File: src/rtl/prism_cfg_loader_if.sv
// Host-side debug bus of the PRISM config loader.
// Handshake: the host raises host_wr or host_rd together with host_addr/host_wdata
// and holds all of them stable until host_ready is seen high at a rising clk edge.
// That edge is the single cycle in which the access takes effect.
// host_rdata is valid in that same cycle.
interface prism_cfg_loader_if;
   logic [5:0]  host_addr;
   logic [31:0] host_wdata;
   logic        host_wr;
   logic        host_rd;
   logic [31:0] host_rdata;
   logic        host_ready;

   modport master (
      output host_addr, host_wdata, host_wr, host_rd,
      input  host_rdata, host_ready
   );

   modport slave (
      input  host_addr, host_wdata, host_wr, host_rd,
      output host_rdata, host_ready
   );
endinterface

File: src/rtl/prism_cfg_loader.sv
// PRISM config loader: stages (addr, data) writes in a FIFO and, on go, holds PRISM in
// reset, bursts the staged writes into its debug port, releases reset, and re-enables it.
// While idle, the host reaches the PRISM debug port directly.
// While a load runs, the host is stalled.
module prism_cfg_loader #(
   parameter int DEPTH         = 8,
   parameter int HALT_CYCLES   = 2,
   parameter int SETTLE_CYCLES = 4
) (
   input  logic                     clk,
   input  logic                     rst,
   prism_cfg_loader_if.slave        host,
   input  logic                     stg_push,
   input  logic [5:0]               stg_addr,
   input  logic [31:0]              stg_data,
   input  logic                     go,
   input  logic                     abort,
   output logic [5:0]               prism_addr,
   output logic [31:0]              prism_wdata,
   output logic                     prism_wr,
   input  logic [31:0]              prism_rdata,
   output logic                     prism_reset,
   output logic                     prism_enable,
   output logic                     busy,
   output logic [$clog2(DEPTH):0]   stg_count,
   output logic                     stg_full,
   output logic                     overflow,
   output logic                     done_irq,
   output logic [2:0]               dbg_state
);

   localparam int AW = $clog2(DEPTH);
   localparam int CW = AW + 1;
   localparam logic [AW-1:0] PTR_ONE     = AW'(1);
   localparam logic [CW-1:0] CNT_ONE     = CW'(1);
   localparam logic [CW-1:0] DEPTH_C     = CW'(DEPTH);
   localparam logic [3:0]    HALT_LOAD   = 4'(HALT_CYCLES - 1);
   localparam logic [3:0]    SETTLE_LOAD = 4'(SETTLE_CYCLES);

   typedef enum logic [2:0] {
      S_IDLE    = 3'd0,
      S_HALT    = 3'd1,
      S_LOAD    = 3'd2,
      S_RELEASE = 3'd3,
      S_DONE    = 3'd4
   } state_t;

   state_t          state;
   logic [3:0]      cnt;
   logic [5:0]      mem_addr [DEPTH];
   logic [31:0]     mem_data [DEPTH];
   logic [AW-1:0]   wr_ptr;
   logic [AW-1:0]   rd_ptr;
   logic [CW-1:0]   count;
   logic            prism_reset_q;
   logic            prism_enable_q;
   logic            overflow_q;
   logic            done_q;

   logic            idle;
   logic            go_ok;
   logic            fifo_empty;
   logic            fifo_full;
   logic            push_ok;
   logic            push_drop;
   logic            pop;
   logic            pass_ok;

   assign idle       = (state == S_IDLE);
   // go is only honoured from IDLE, and abort always beats it.
   assign go_ok      = idle & go & ~abort;
   assign fifo_empty = (count == '0);
   assign fifo_full  = (count == DEPTH_C);
   // Staging is only open while idle; anything else is dropped and flagged.
   assign push_ok    = stg_push & idle & ~fifo_full & ~abort & ~rst;
   assign push_drop  = stg_push & (~idle | fifo_full);
   // One write per LOAD cycle straight from the FIFO head.
   assign pop        = (state == S_LOAD) & ~fifo_empty & ~abort & ~rst;
   // Host pass-through is live only in IDLE and yields to a same-cycle go.
   assign pass_ok    = idle & ~go_ok & ~rst;

   assign prism_addr      = (state == S_LOAD) ? mem_addr[rd_ptr] : host.host_addr;
   assign prism_wdata     = (state == S_LOAD) ? mem_data[rd_ptr] : host.host_wdata;
   assign prism_wr        = pop | (pass_ok & host.host_wr);
   assign host.host_ready = pass_ok & (host.host_wr | host.host_rd);
   assign host.host_rdata = prism_rdata;

   assign prism_reset  = prism_reset_q;
   assign prism_enable = prism_enable_q;
   assign busy         = ~idle;
   assign stg_count    = count;
   assign stg_full     = fifo_full;
   assign overflow     = overflow_q;
   assign done_irq     = done_q;
   assign dbg_state    = state;

   // Staging storage; contents need no reset because count gates every read.
   always_ff @(posedge clk) begin
      if (push_ok) begin
         mem_addr[wr_ptr] <= stg_addr;
         mem_data[wr_ptr] <= stg_data;
      end
   end

   // FIFO pointers and occupancy; reset and abort both flush the FIFO.
   always_ff @(posedge clk) begin
      if (rst || abort) begin
         wr_ptr <= '0;
         rd_ptr <= '0;
         count  <= '0;
      end else begin
         if (push_ok) begin
            wr_ptr <= wr_ptr + PTR_ONE;
            count  <= count + CNT_ONE;
         end else if (pop) begin
            rd_ptr <= rd_ptr + PTR_ONE;
            count  <= count - CNT_ONE;
         end
      end
   end

   // Load sequencer: IDLE -> HALT -> LOAD -> RELEASE -> DONE -> IDLE, with registered control outputs.
   always_ff @(posedge clk) begin
      if (rst) begin
         state          <= S_IDLE;
         cnt            <= '0;
         prism_reset_q  <= 1'b0;
         prism_enable_q <= 1'b0;
         overflow_q     <= 1'b0;
         done_q         <= 1'b0;
      end else begin
         if (go_ok) begin
            overflow_q <= 1'b0;
         end
         if (push_drop) begin
            overflow_q <= 1'b1;
         end
         if (abort) begin
            done_q <= 1'b0;
            if (!idle) begin
               state          <= S_IDLE;
               prism_reset_q  <= 1'b0;
               prism_enable_q <= 1'b0;
            end
         end else begin
            case (state)
               S_IDLE: begin
                  if (go_ok) begin
                     state          <= S_HALT;
                     cnt            <= HALT_LOAD;
                     prism_reset_q  <= 1'b1;
                     prism_enable_q <= 1'b0;
                     done_q         <= 1'b0;
                  end
               end
               S_HALT: begin
                  if (cnt == 4'd0) begin
                     state <= S_LOAD;
                  end else begin
                     cnt <= cnt - 4'd1;
                  end
               end
               S_LOAD: begin
                  // The cycle that finds the FIFO empty writes nothing and leaves.
                  if (fifo_empty) begin
                     state         <= S_RELEASE;
                     cnt           <= SETTLE_LOAD;
                     prism_reset_q <= 1'b0;
                  end
               end
               S_RELEASE: begin
                  // Stays SETTLE_CYCLES cycles, but always at least one.
                  if (cnt <= 4'd1) begin
                     state <= S_DONE;
                  end else begin
                     cnt <= cnt - 4'd1;
                  end
               end
               S_DONE: begin
                  prism_enable_q <= 1'b1;
                  done_q         <= 1'b1;
                  state          <= S_IDLE;
               end
               default: begin
                  state <= S_IDLE;
               end
            endcase
         end
      end
   end

endmodule

File: src/flat_wrapper.sv
// flat-port wrapper written by rule: the top's interface ports become plain ports
module prism_cfg_loader_flat 
#(
   parameter int DEPTH         = 8,
   parameter int HALT_CYCLES   = 2,
   parameter int SETTLE_CYCLES = 4
)
  (clk, rst, stg_push, stg_addr, stg_data, go, abort, prism_addr, prism_wdata, prism_wr, prism_rdata, prism_reset, prism_enable, busy, stg_count, stg_full, overflow, done_irq, dbg_state, host_host_addr, host_host_wdata, host_host_wr, host_host_rd, host_host_rdata, host_host_ready);
  prism_cfg_loader_if host_i ();
  input  logic clk;
  input  logic rst;
  input  logic stg_push;
  input  logic [5:0] stg_addr;
  input  logic [31:0] stg_data;
  input  logic go;
  input  logic abort;
  output logic [5:0] prism_addr;
  output logic [31:0] prism_wdata;
  output logic prism_wr;
  input  logic [31:0] prism_rdata;
  output logic prism_reset;
  output logic prism_enable;
  output logic busy;
  output logic [$clog2(DEPTH):0] stg_count;
  output logic stg_full;
  output logic overflow;
  output logic done_irq;
  output logic [2:0] dbg_state;
  input wire logic [$bits(host_i.host_addr)-1:0] host_host_addr;
  input wire logic [$bits(host_i.host_wdata)-1:0] host_host_wdata;
  input wire logic [$bits(host_i.host_wr)-1:0] host_host_wr;
  input wire logic [$bits(host_i.host_rd)-1:0] host_host_rd;
  output wire logic [$bits(host_i.host_rdata)-1:0] host_host_rdata;
  output wire logic [$bits(host_i.host_ready)-1:0] host_host_ready;
  assign host_i.host_addr = host_host_addr;
  assign host_i.host_wdata = host_host_wdata;
  assign host_i.host_wr = host_host_wr;
  assign host_i.host_rd = host_host_rd;
  assign host_host_rdata = host_i.host_rdata;
  assign host_host_ready = host_i.host_ready;
  prism_cfg_loader #(.DEPTH(DEPTH), .HALT_CYCLES(HALT_CYCLES), .SETTLE_CYCLES(SETTLE_CYCLES)) u_core (.clk(clk), .rst(rst), .host(host_i), .stg_push(stg_push), .stg_addr(stg_addr), .stg_data(stg_data), .go(go), .abort(abort), .prism_addr(prism_addr), .prism_wdata(prism_wdata), .prism_wr(prism_wr), .prism_rdata(prism_rdata), .prism_reset(prism_reset), .prism_enable(prism_enable), .busy(busy), .stg_count(stg_count), .stg_full(stg_full), .overflow(overflow), .done_irq(done_irq), .dbg_state(dbg_state));
endmodule
File: config.mk
export PLATFORM = ihp-sg13g2
export DESIGN_NAME = prism_cfg_loader_flat
export DESIGN_NICKNAME = d
export VERILOG_FILES = /design/src/rtl/prism_cfg_loader_if.sv /design/src/rtl/prism_cfg_loader.sv /design/src/flat_wrapper.sv
export SDC_FILE = /design/constraint.sdc
export NUM_CORES = 1
export LEC_CHECK = 0
export BUFFER_PORTS_ARGS = -buffer_cell sg13g2_buf_1
export CAP_MARGIN = 20
export CORE_UTILIZATION = 50
export CTS_CLUSTER_SIZE = 8
export DETAILED_ROUTE_END_ITERATION = 7
export PLACE_DENSITY = 0.83
export SLEW_MARGIN = 5
export SYNTH_ARGS = -nofsm -noshare
export SYNTH_HDL_FRONTEND = slang
export SYNTH_SLANG_ARGS = --single-unit
File: constraint.sdc
create_clock -name clk -period 1.66 [get_ports clk]
set_input_delay 0.332 -clock clk [delete_from_list [all_inputs] [get_ports clk]]
set_output_delay 0.332 -clock clk [all_outputs]
set_load 0.05 [all_outputs]
==> metrics.md, run 1 <==
| Metric | Value |
|---|---|
| Outcome | `finished with violations` |
| Failing checks | `negative setup slack` |
| DR DRC count | `0` |
| Tap Cells | `0` |
| Max_cap viols | `0` |
| GP Congestion | `roughly 0.54` |
| Port bufs | `about 140` |
| DR top layer | `Metal5` |
| Total core area | `around 57000 um2` |
| Pwr Density | `between 500 and 600 nW/um2` |
| Worst vdd ir | `about 9.1 mV` |
| GRT overflow | `0` |
| Die height | `between 200 and 300 um` |
| Worst EP required | `1.33 ns` |
| GRT Total Usage | `8.78%` |
| Worst skew pair latency | `0.32 ns` |
| Detailed Place HPWL | `approximately 37000 um` |
| Vias per cell | `between 5 and 6` |
| WL/cell | `between 30 and 40 um` |
| Synth Cell Area | `approximately 29000 um2` |
| Max-fanout violation count | `0` |
| Setup TNS Final | `-2.65 ns` |
| Share of layout cells above drive strength 1 | `around 17%` |
| CP top delay family | `buffers and inverters` |
| Hold slack final | `~0.27 ns` |
| # setup viols final | `38` |
| RSZ-0062 raised after global routing | `true` |
| CP Capture Type | `output port` |
| Cells after synthesis | `around 1100` |
| Initial antenna violation count | `0` |
| Placement Rows | `63` |
| Crit path time final | `between 1.5 and 2 ns` |
| # nets final | `approximately 1800` |
| Post-route ant nets | `0` |
| Top Ports | `200` |
| Crit path DAT | `1.44 ns` |
| Wl on Metal2 | `approximately 28000 um` |
| Critical path type | `flip-flop to output port` |
| Worst-margin pin slew | `0.438 ns` |
| Clock buffer depth | `3` |
| Metal4 wire len | `slightly below 700 um` |
| Die width | `275 um` |
| Slowest CP cell | `dfrbpq_2` |
| First-pass GRT wire length | `78800 um` |
| CP Cell Sequence | `buf_16 > buf_16 > buf_16 > mux4_1 > a21oi_2 > o21ai_1 > buf_8` |
| TritonCTS clock tree | `done` |
| HP Class | `primary input to flip-flop` |
| Most frequent cells in the layout | `tiehi, dfrbpq_1, mux2_1, buf_1, buf_8` |
| Hold Path Origin | `rst` |
| Worst Setup Start Kind | `flip-flop` |
| Antenna cell count | `0` |
| Routed WL | `51700 um` |
| Largest fanout on the critical path | `8` |
| DR pass1 iterations | `6` |
| Vias in the first global route | `~11000` |
| Vias | `approximately 9600` |
| Slowest Stage Delay on Critical Path | `between 0.2 and 0.25 ns` |
| P&R area growth vs syn | `25.8%` |
| Fin. max-slew vios | `0` |
| Most used cell, CP | `buf_16` |
| CP bufs+invs | `4` |
| H-tree levels | `3` |
| Syn Area/Cell | `between 20 and 30 um2` |
| Most common cell after layout, fill and taps aside | `tiehi` |
| Die area | `around 76000 um2` |
| Slew HR | `approximately 83%` |
| Num CTS Buffers | `50` |
| FMAX | `roughly 0.57 GHz` |
| Starting Density | `50.4%` |
| Fin Clk Skew | `0.00790 ns` |
| Sink Count | `328` |
| Leakage | `between 1.5 and 2 uW` |
| DRT iter0 DRCs | `~380` |
| Clk root buf | `buf_8` |
| Largest net degree at the start of global routing | `9` |
| Clock-pin slew on the worst setup and hold paths | `0.03 ns` |
| Library cells used by synthesis | `37` |
| RR Startpoint | `u_core.stg_count[1]$_SDFFE_PP0P_` |
| Final critical-path setup slack | `-0.108 ns` |
| Pre-CTS WS | `0.0254 ns` |
| Ys Warns | `1` |
| Final worst path period share | `106%` |
| Register bit total from synthesis | `~330` |
| Routed Metal3 length | `between 20000 and 25000 um` |
| Hold-fix buffers, CTS | `0` |
| Post-layout util | `63.4%` |
| Sequential share of the synthesized area | `55.9%` |
| Final Hold Fails | `0` |
[timing repair]
action,in CTS,in global routing
setup buffers,11,10
resized for setup,84,45
pin swaps,40,29
setup endpoints to repair,39,56
[worst min-delay path: stages]
cell	delay (ns)
buf_1	0.07
buf_1	0.11
a21oi_1	0.04
[path summary, 6_finish.rpt]
check | to | slack, ns | depth (start not counted)
setup / recovery | prism_wdata[19] | -0.11 | 7
hold / removal | u_core.prism_reset$_SDFFE_PP0P_ | 0.27 | 3
setup reg to reg | u_core.mem_data[7][10]$_DFFE_PP_ | 0.19 | 7
hold reg to reg | u_core.cnt[3]$_SDFFE_PP0P_ | 0.28 | 2
[cell type report]
class                           count  area (um2)
Sequential cell                   328       16100
Clock buffer                       57        2390
Fill cell                        2476       20900
Inverter                           11        59.9
Tie cell                          328        2380
Multi-Input combinational cell    642       11100
Timing Repair Buffer              290        4130
[where the power goes]
group	internal (uW)	switching, uW
Combinational	859	710
Sequential	11400	197
Clock	4570	2330
Total	16800	3240
[sequential cells by signal, summed over array words and instances (netlist names), named ones only]
name	cells
u_core.mem_data	256
u_core.mem_addr	48
u_core.cnt	4
u_core.stg_count	4
u_core.dbg_state	3
u_core.rd_ptr	3
u_core.wr_ptr	3
u_core.done_irq	1
u_core.overflow	1
u_core.prism_enable	1
u_core.prism_reset	1
[cells by family after synthesis]
family	share of synthesized area, %
multiplexers	29.3
flip-flops	55.9
buffers and inverters	6.49
AND/OR/NAND/NOR	4.59
AO/OA/AOI/OAI	3.22
XOR/XNOR	0.454
other	0.0252
[synthesized netlist by cell type (all sizes together)]
cell type	instances	area share, %
nand3	10	0.32
nor3	7	0.30
xnor2	5	0.25
nand2b	3	0.11
nor4	2	0.11
dfrbpq	328	56
nand4	1	0.038
buf	153	6.3
a21oi	48	1.5
o21ai	42	1.3
nor2b	44	1.4
and3	2	0.088
a221oi	2	0.10
nand2	54	1.4
or2	4	0.13
inv	11	0.21
and4	1	0.050
nor2	22	0.57
nand3b	1	0.044
a21o	2	0.088
mux2	305	19
xor2	4	0.20
mux4	76	10
and2	2	0.063
a22oi	5	0.19
tiehi	1	0.025
[per-layer routing]
| layer | GRT usage (%) | vias to the layer above |
|---|---|---|
| Metal3 | 14.1 | 87 |
| Metal4 | 0.170 | 2 |
| Metal2 | 21.6 | 4404 |
| Metal5 | 0 | - |
| Metal1 | - | 5080 |
[per-stage QoR]
step                      cell area (um2)  std cells  power (uW)
after floorplan                     31200       1462       12700
after global placement              32800       1578       13000
after detailed placement            32800       1578       13100
after CTS                           35800       1646       20000
after global routing                36200       1656       20500
final                               36200       1656       20100
No activity file was read; power rests on OpenSTA's default activity.
==> run 2: changes to the inputs <==
ABC_AREA = 1   (was default)
==> run 2 against run 1 <==
Net effect: the flow finishes with violations (design-rule violations, negative setup slack); die area increased by 2.5%; area after synthesis increased by 2.8%; register-to-register slack got worse by 0.23 ns; final cell count increased by 55%; via count increased by 62%; clock skew increased by 0.0099 ns; sequential power about the same; global-route usage increased by 2.0 points; non-clock buffer count increased by 122.
==> metrics.md, run 2 <==
| Metric | Value |
|---|---|
| Outcome | `finished with violations` |
| Failing checks | `design-rule violations, negative setup slack` |
| Fin cells | `2567 (+55%)` |
| Crit path DAT | `1.50 ns (+0.06 ns)` |
| Pwr Total | `20100 uW (about the same)` |
| Routed WL | `68200 um (+32%)` |
| TritonCTS clock tree | `done` |
| Worst EP required | `1.33 ns (about the same)` |
| Routed Metal3 length | `26400 um (+17%)` |
| Final Hold Fails | `0 (unchanged)` |
| Die width | `278 um (+1.2%)` |
| Max-fanout violation count | `0 (unchanged)` |
| WL/cell | `26.6 um (-15%)` |
| Placement Rows | `63 (unchanged)` |
| Clock-pin slew on the worst setup and hold paths | `0.03 ns (about the same)` |
| Largest fanout on the critical path | `5 (-3)` |
| Largest register FFs | `256 (unchanged)` |
| Max_cap viols | `0 (unchanged)` |
| Worst skew pair latency | `0.33 ns (about the same)` |
| CP Capture Type | `output port` |
| Register bit total from synthesis | `328 (unchanged)` |
| Largest Register | `u_core.mem_data` |
| Count leader, synth | `o21ai_1` |
| Ys Warns | `1 (unchanged)` |
| Worst-margin pin slew | `0.243 ns (-0.195 ns)` |
| Critical path type | `flip-flop to output port` |
| Crit path time final | `1.84 ns (+0.0686 ns)` |
| HP Class | `primary input to flip-flop` |
| Hold Path Origin | `stg_data[21]` |
| Post-layout util | `66.8% (+3.4 points)` |
| Leakage | `1.53 uW (-6.0%)` |
| # nets final | `2677 (+52%)` |
| GRT Total Usage | `10.8% (+2.0 points)` |
| Cells after synthesis | `1946 (+71%)` |
| Die height | `278 um (+1.2%)` |
| Most common cell after layout, fill and taps aside | `o21ai_1` |
| Top cells by count, synth | `o21ai_1, dfrbpq_1, nand2_1, inv_1, nand3_1` |
| Initial antenna violation count | `0 (unchanged)` |
| Final worst path period share | `111% (+4.1 points)` |
| Total area of sequential cells | `16100 um2 (about the same)` |
| Share of layout cells above drive strength 1 | `13.2% (-4.1 points)` |
| Library cells used by synthesis | `27 (-27%)` |
| Fin. max-slew vios | `0 (unchanged)` |
| DR pass1 iterations | `7 (+1)` |
| Worst Setup Start Kind | `flip-flop` |
| Total core area | `57800 um2 (+1.4%)` |
| Largest net degree at the start of global routing | `9 (unchanged)` |
| Metal4 wire len | `5730 um (+750%)` |
| Syn Area/Cell | `15.2 um2 (-40%)` |
| Sink Count | `328 (unchanged)` |
| H-tree levels | `3 (unchanged)` |
| DRT iter0 DRCs | `1294 (+240%)` |
| Share of the synthesized area in the top cell type | `54.4% (-1.5 points)` |
| Fill count | `2532 (+2.3%)` |
| Clock buffer depth | `3 (unchanged)` |
| RSZ-0062 raised after global routing | `true` |
| GRT overflow | `0 (unchanged)` |
| Most frequent cells in the layout | `o21ai_1, tiehi, dfrbpq_1, nand2_1, buf_1` |
| Clk root buf | `buf_8` |
| First-pass GRT wire length | `101000 um (+28%)` |
| Port bufs | `135 (unchanged)` |
| # setup viols final | `40 (+5.3%)` |
| Area contributors post-synth | `dfrbpq_1, o21ai_1, nand2_1, nand3_1, nand2b_1` |
| Detailed Place HPWL | `45500 um (+22%)` |
| Largest area contributor in the netlist | `dfrbpq_1` |
| Setup TNS Final | `-3.98 ns (-1.33 ns)` |
| Vias | `15500 (+62%)` |
| Worst vdd ir | `10.9 mV (+20%)` |
| Final critical-path setup slack | `-0.177 ns (-0.0686 ns)` |
| Vias in the first global route | `14700 (+37%)` |
| P&R area growth vs syn | `30.6%` |
| Vias per cell | `6.03 (+4.3%)` |
| Sequential share of the synthesized area | `54.4% (-1.5 points)` |
| Wl on Metal2 | `36000 um (+27%)` |
| GP Congestion | `0.529 (-2.3%)` |
| Tap Cells | `0 (unchanged)` |
| DR DRC count | `1 (+1)` |
| RR Startpoint | `u_core.dbg_state[1]$_SDFFE_PP0P_` |
| Slew HR | `90.3% (+7.8 points)` |
| Predominant post-synthesis flop cell | `dfrbpq_1` |
| Die area | `77400 um2 (+2.5%)` |
| Post-route ant nets | `0 (unchanged)` |
| FMAX | `0.545 GHz (-3.7%)` |
| Starting Density | `51.1% (+0.71 points)` |
| Top Ports | `200 (unchanged)` |
| Placed cells | `2474 (+57%)` |
| Synth Cell Area | `29600 um2 (+2.8%)` |
| Antenna cell count | `0 (unchanged)` |
| Num CTS Buffers | `50 (unchanged)` |
| Pwr Density | `520 nW/um2 (-6.3%)` |
| Largest registers | `u_core.mem_data x256, u_core.mem_addr x48` |
| Fin Clk Skew | `0.0178 ns (+0.00987 ns)` |
| Footprint of the multi-input gates | `11000 um2 (-0.88%)` |
==> run 2: repair_timing <==
item,in CTS,in global routing
resized for setup,175,82
hold buffers,0,0
endpoints found under the setup margin,40,199
pin swaps,57,45
setup buffers,13,24
==> run 2: cell type report <==
type / instances / area share, %
Clock buffer: 57 / 6.19
Inverter: 191 / 2.72
Multi-Input combinational cell: 1251 / 28.6
Sequential cell: 328 / 41.6
Tie cell: 328 / 6.16
Timing Repair Buffer: 412 / 14.7
==> run 2: logic make-up (layout without fill, tap and decap cells) <==
family / Yosys count / after routing / synth area share (%)
compound gates: 554 / 554 / 17.0
xor+xnor: 3 / 3 / 0.147
buf+inv: 366 / 660 / 9.17
flops: 328 / 328 / 54.4
other cells: 1 / 328 / 0.0245
simple gates: 694 / 694 / 19.3
==> run 2: final timing paths <==
check / to / slack [ns] / depth (start not counted)
hold reg to reg: u_core.mem_data[2][13]$_DFFE_PP_ / 0.28 / 2
setup reg to reg: u_core.mem_addr[4][3]$_DFFE_PP_ / -0.04 / 9
setup / recovery: prism_wdata[17] / -0.18 / 10
hold / removal: u_core.mem_data[7][21]$_DFFE_PP_ / 0.17 / 3
==> run 2: per-layer routing <==
layer	track usage, %	vias to the layer above	share of wire (%)
Metal1	-	7540	-
Metal2	28.3	7109	53
Metal3	15.5	816	39
Metal4	0.700	6	8.4
Metal5	0	-	0.019
==> run 2: critical path: stages, from the launching register on <==
cell and delay (ns):
dfrbpq_2 0.26, inv_4 0.07, buf_16 0.09, buf_16 0.08
buf_1 0.07, a21oi_2 0.06, o21ai_1 0.07, nand3_1 0.06
nand3_1 0.14, o21ai_1 0.12, buf_8 0.13
==> run 2: power by group <==
part	switching, uW	internal (uW)	total (uW)
clock network	2360	4570	6930
logic	1120	755	1870
registers	150	11100	11300
total	3620	16500	20100
==> run 2: per-stage QoR <==
step	worst slack (ns)	area [um2]	hold slack, ns
final	-0.177	38600	0.170
after global routing	-0.290	38600	0.163
after CTS	-0.120	37800	0.155
after detailed placement	-0.122	34200	0.279
after global placement	-0.0266	34200	0.274
after floorplan	0.0136	31900	0.265
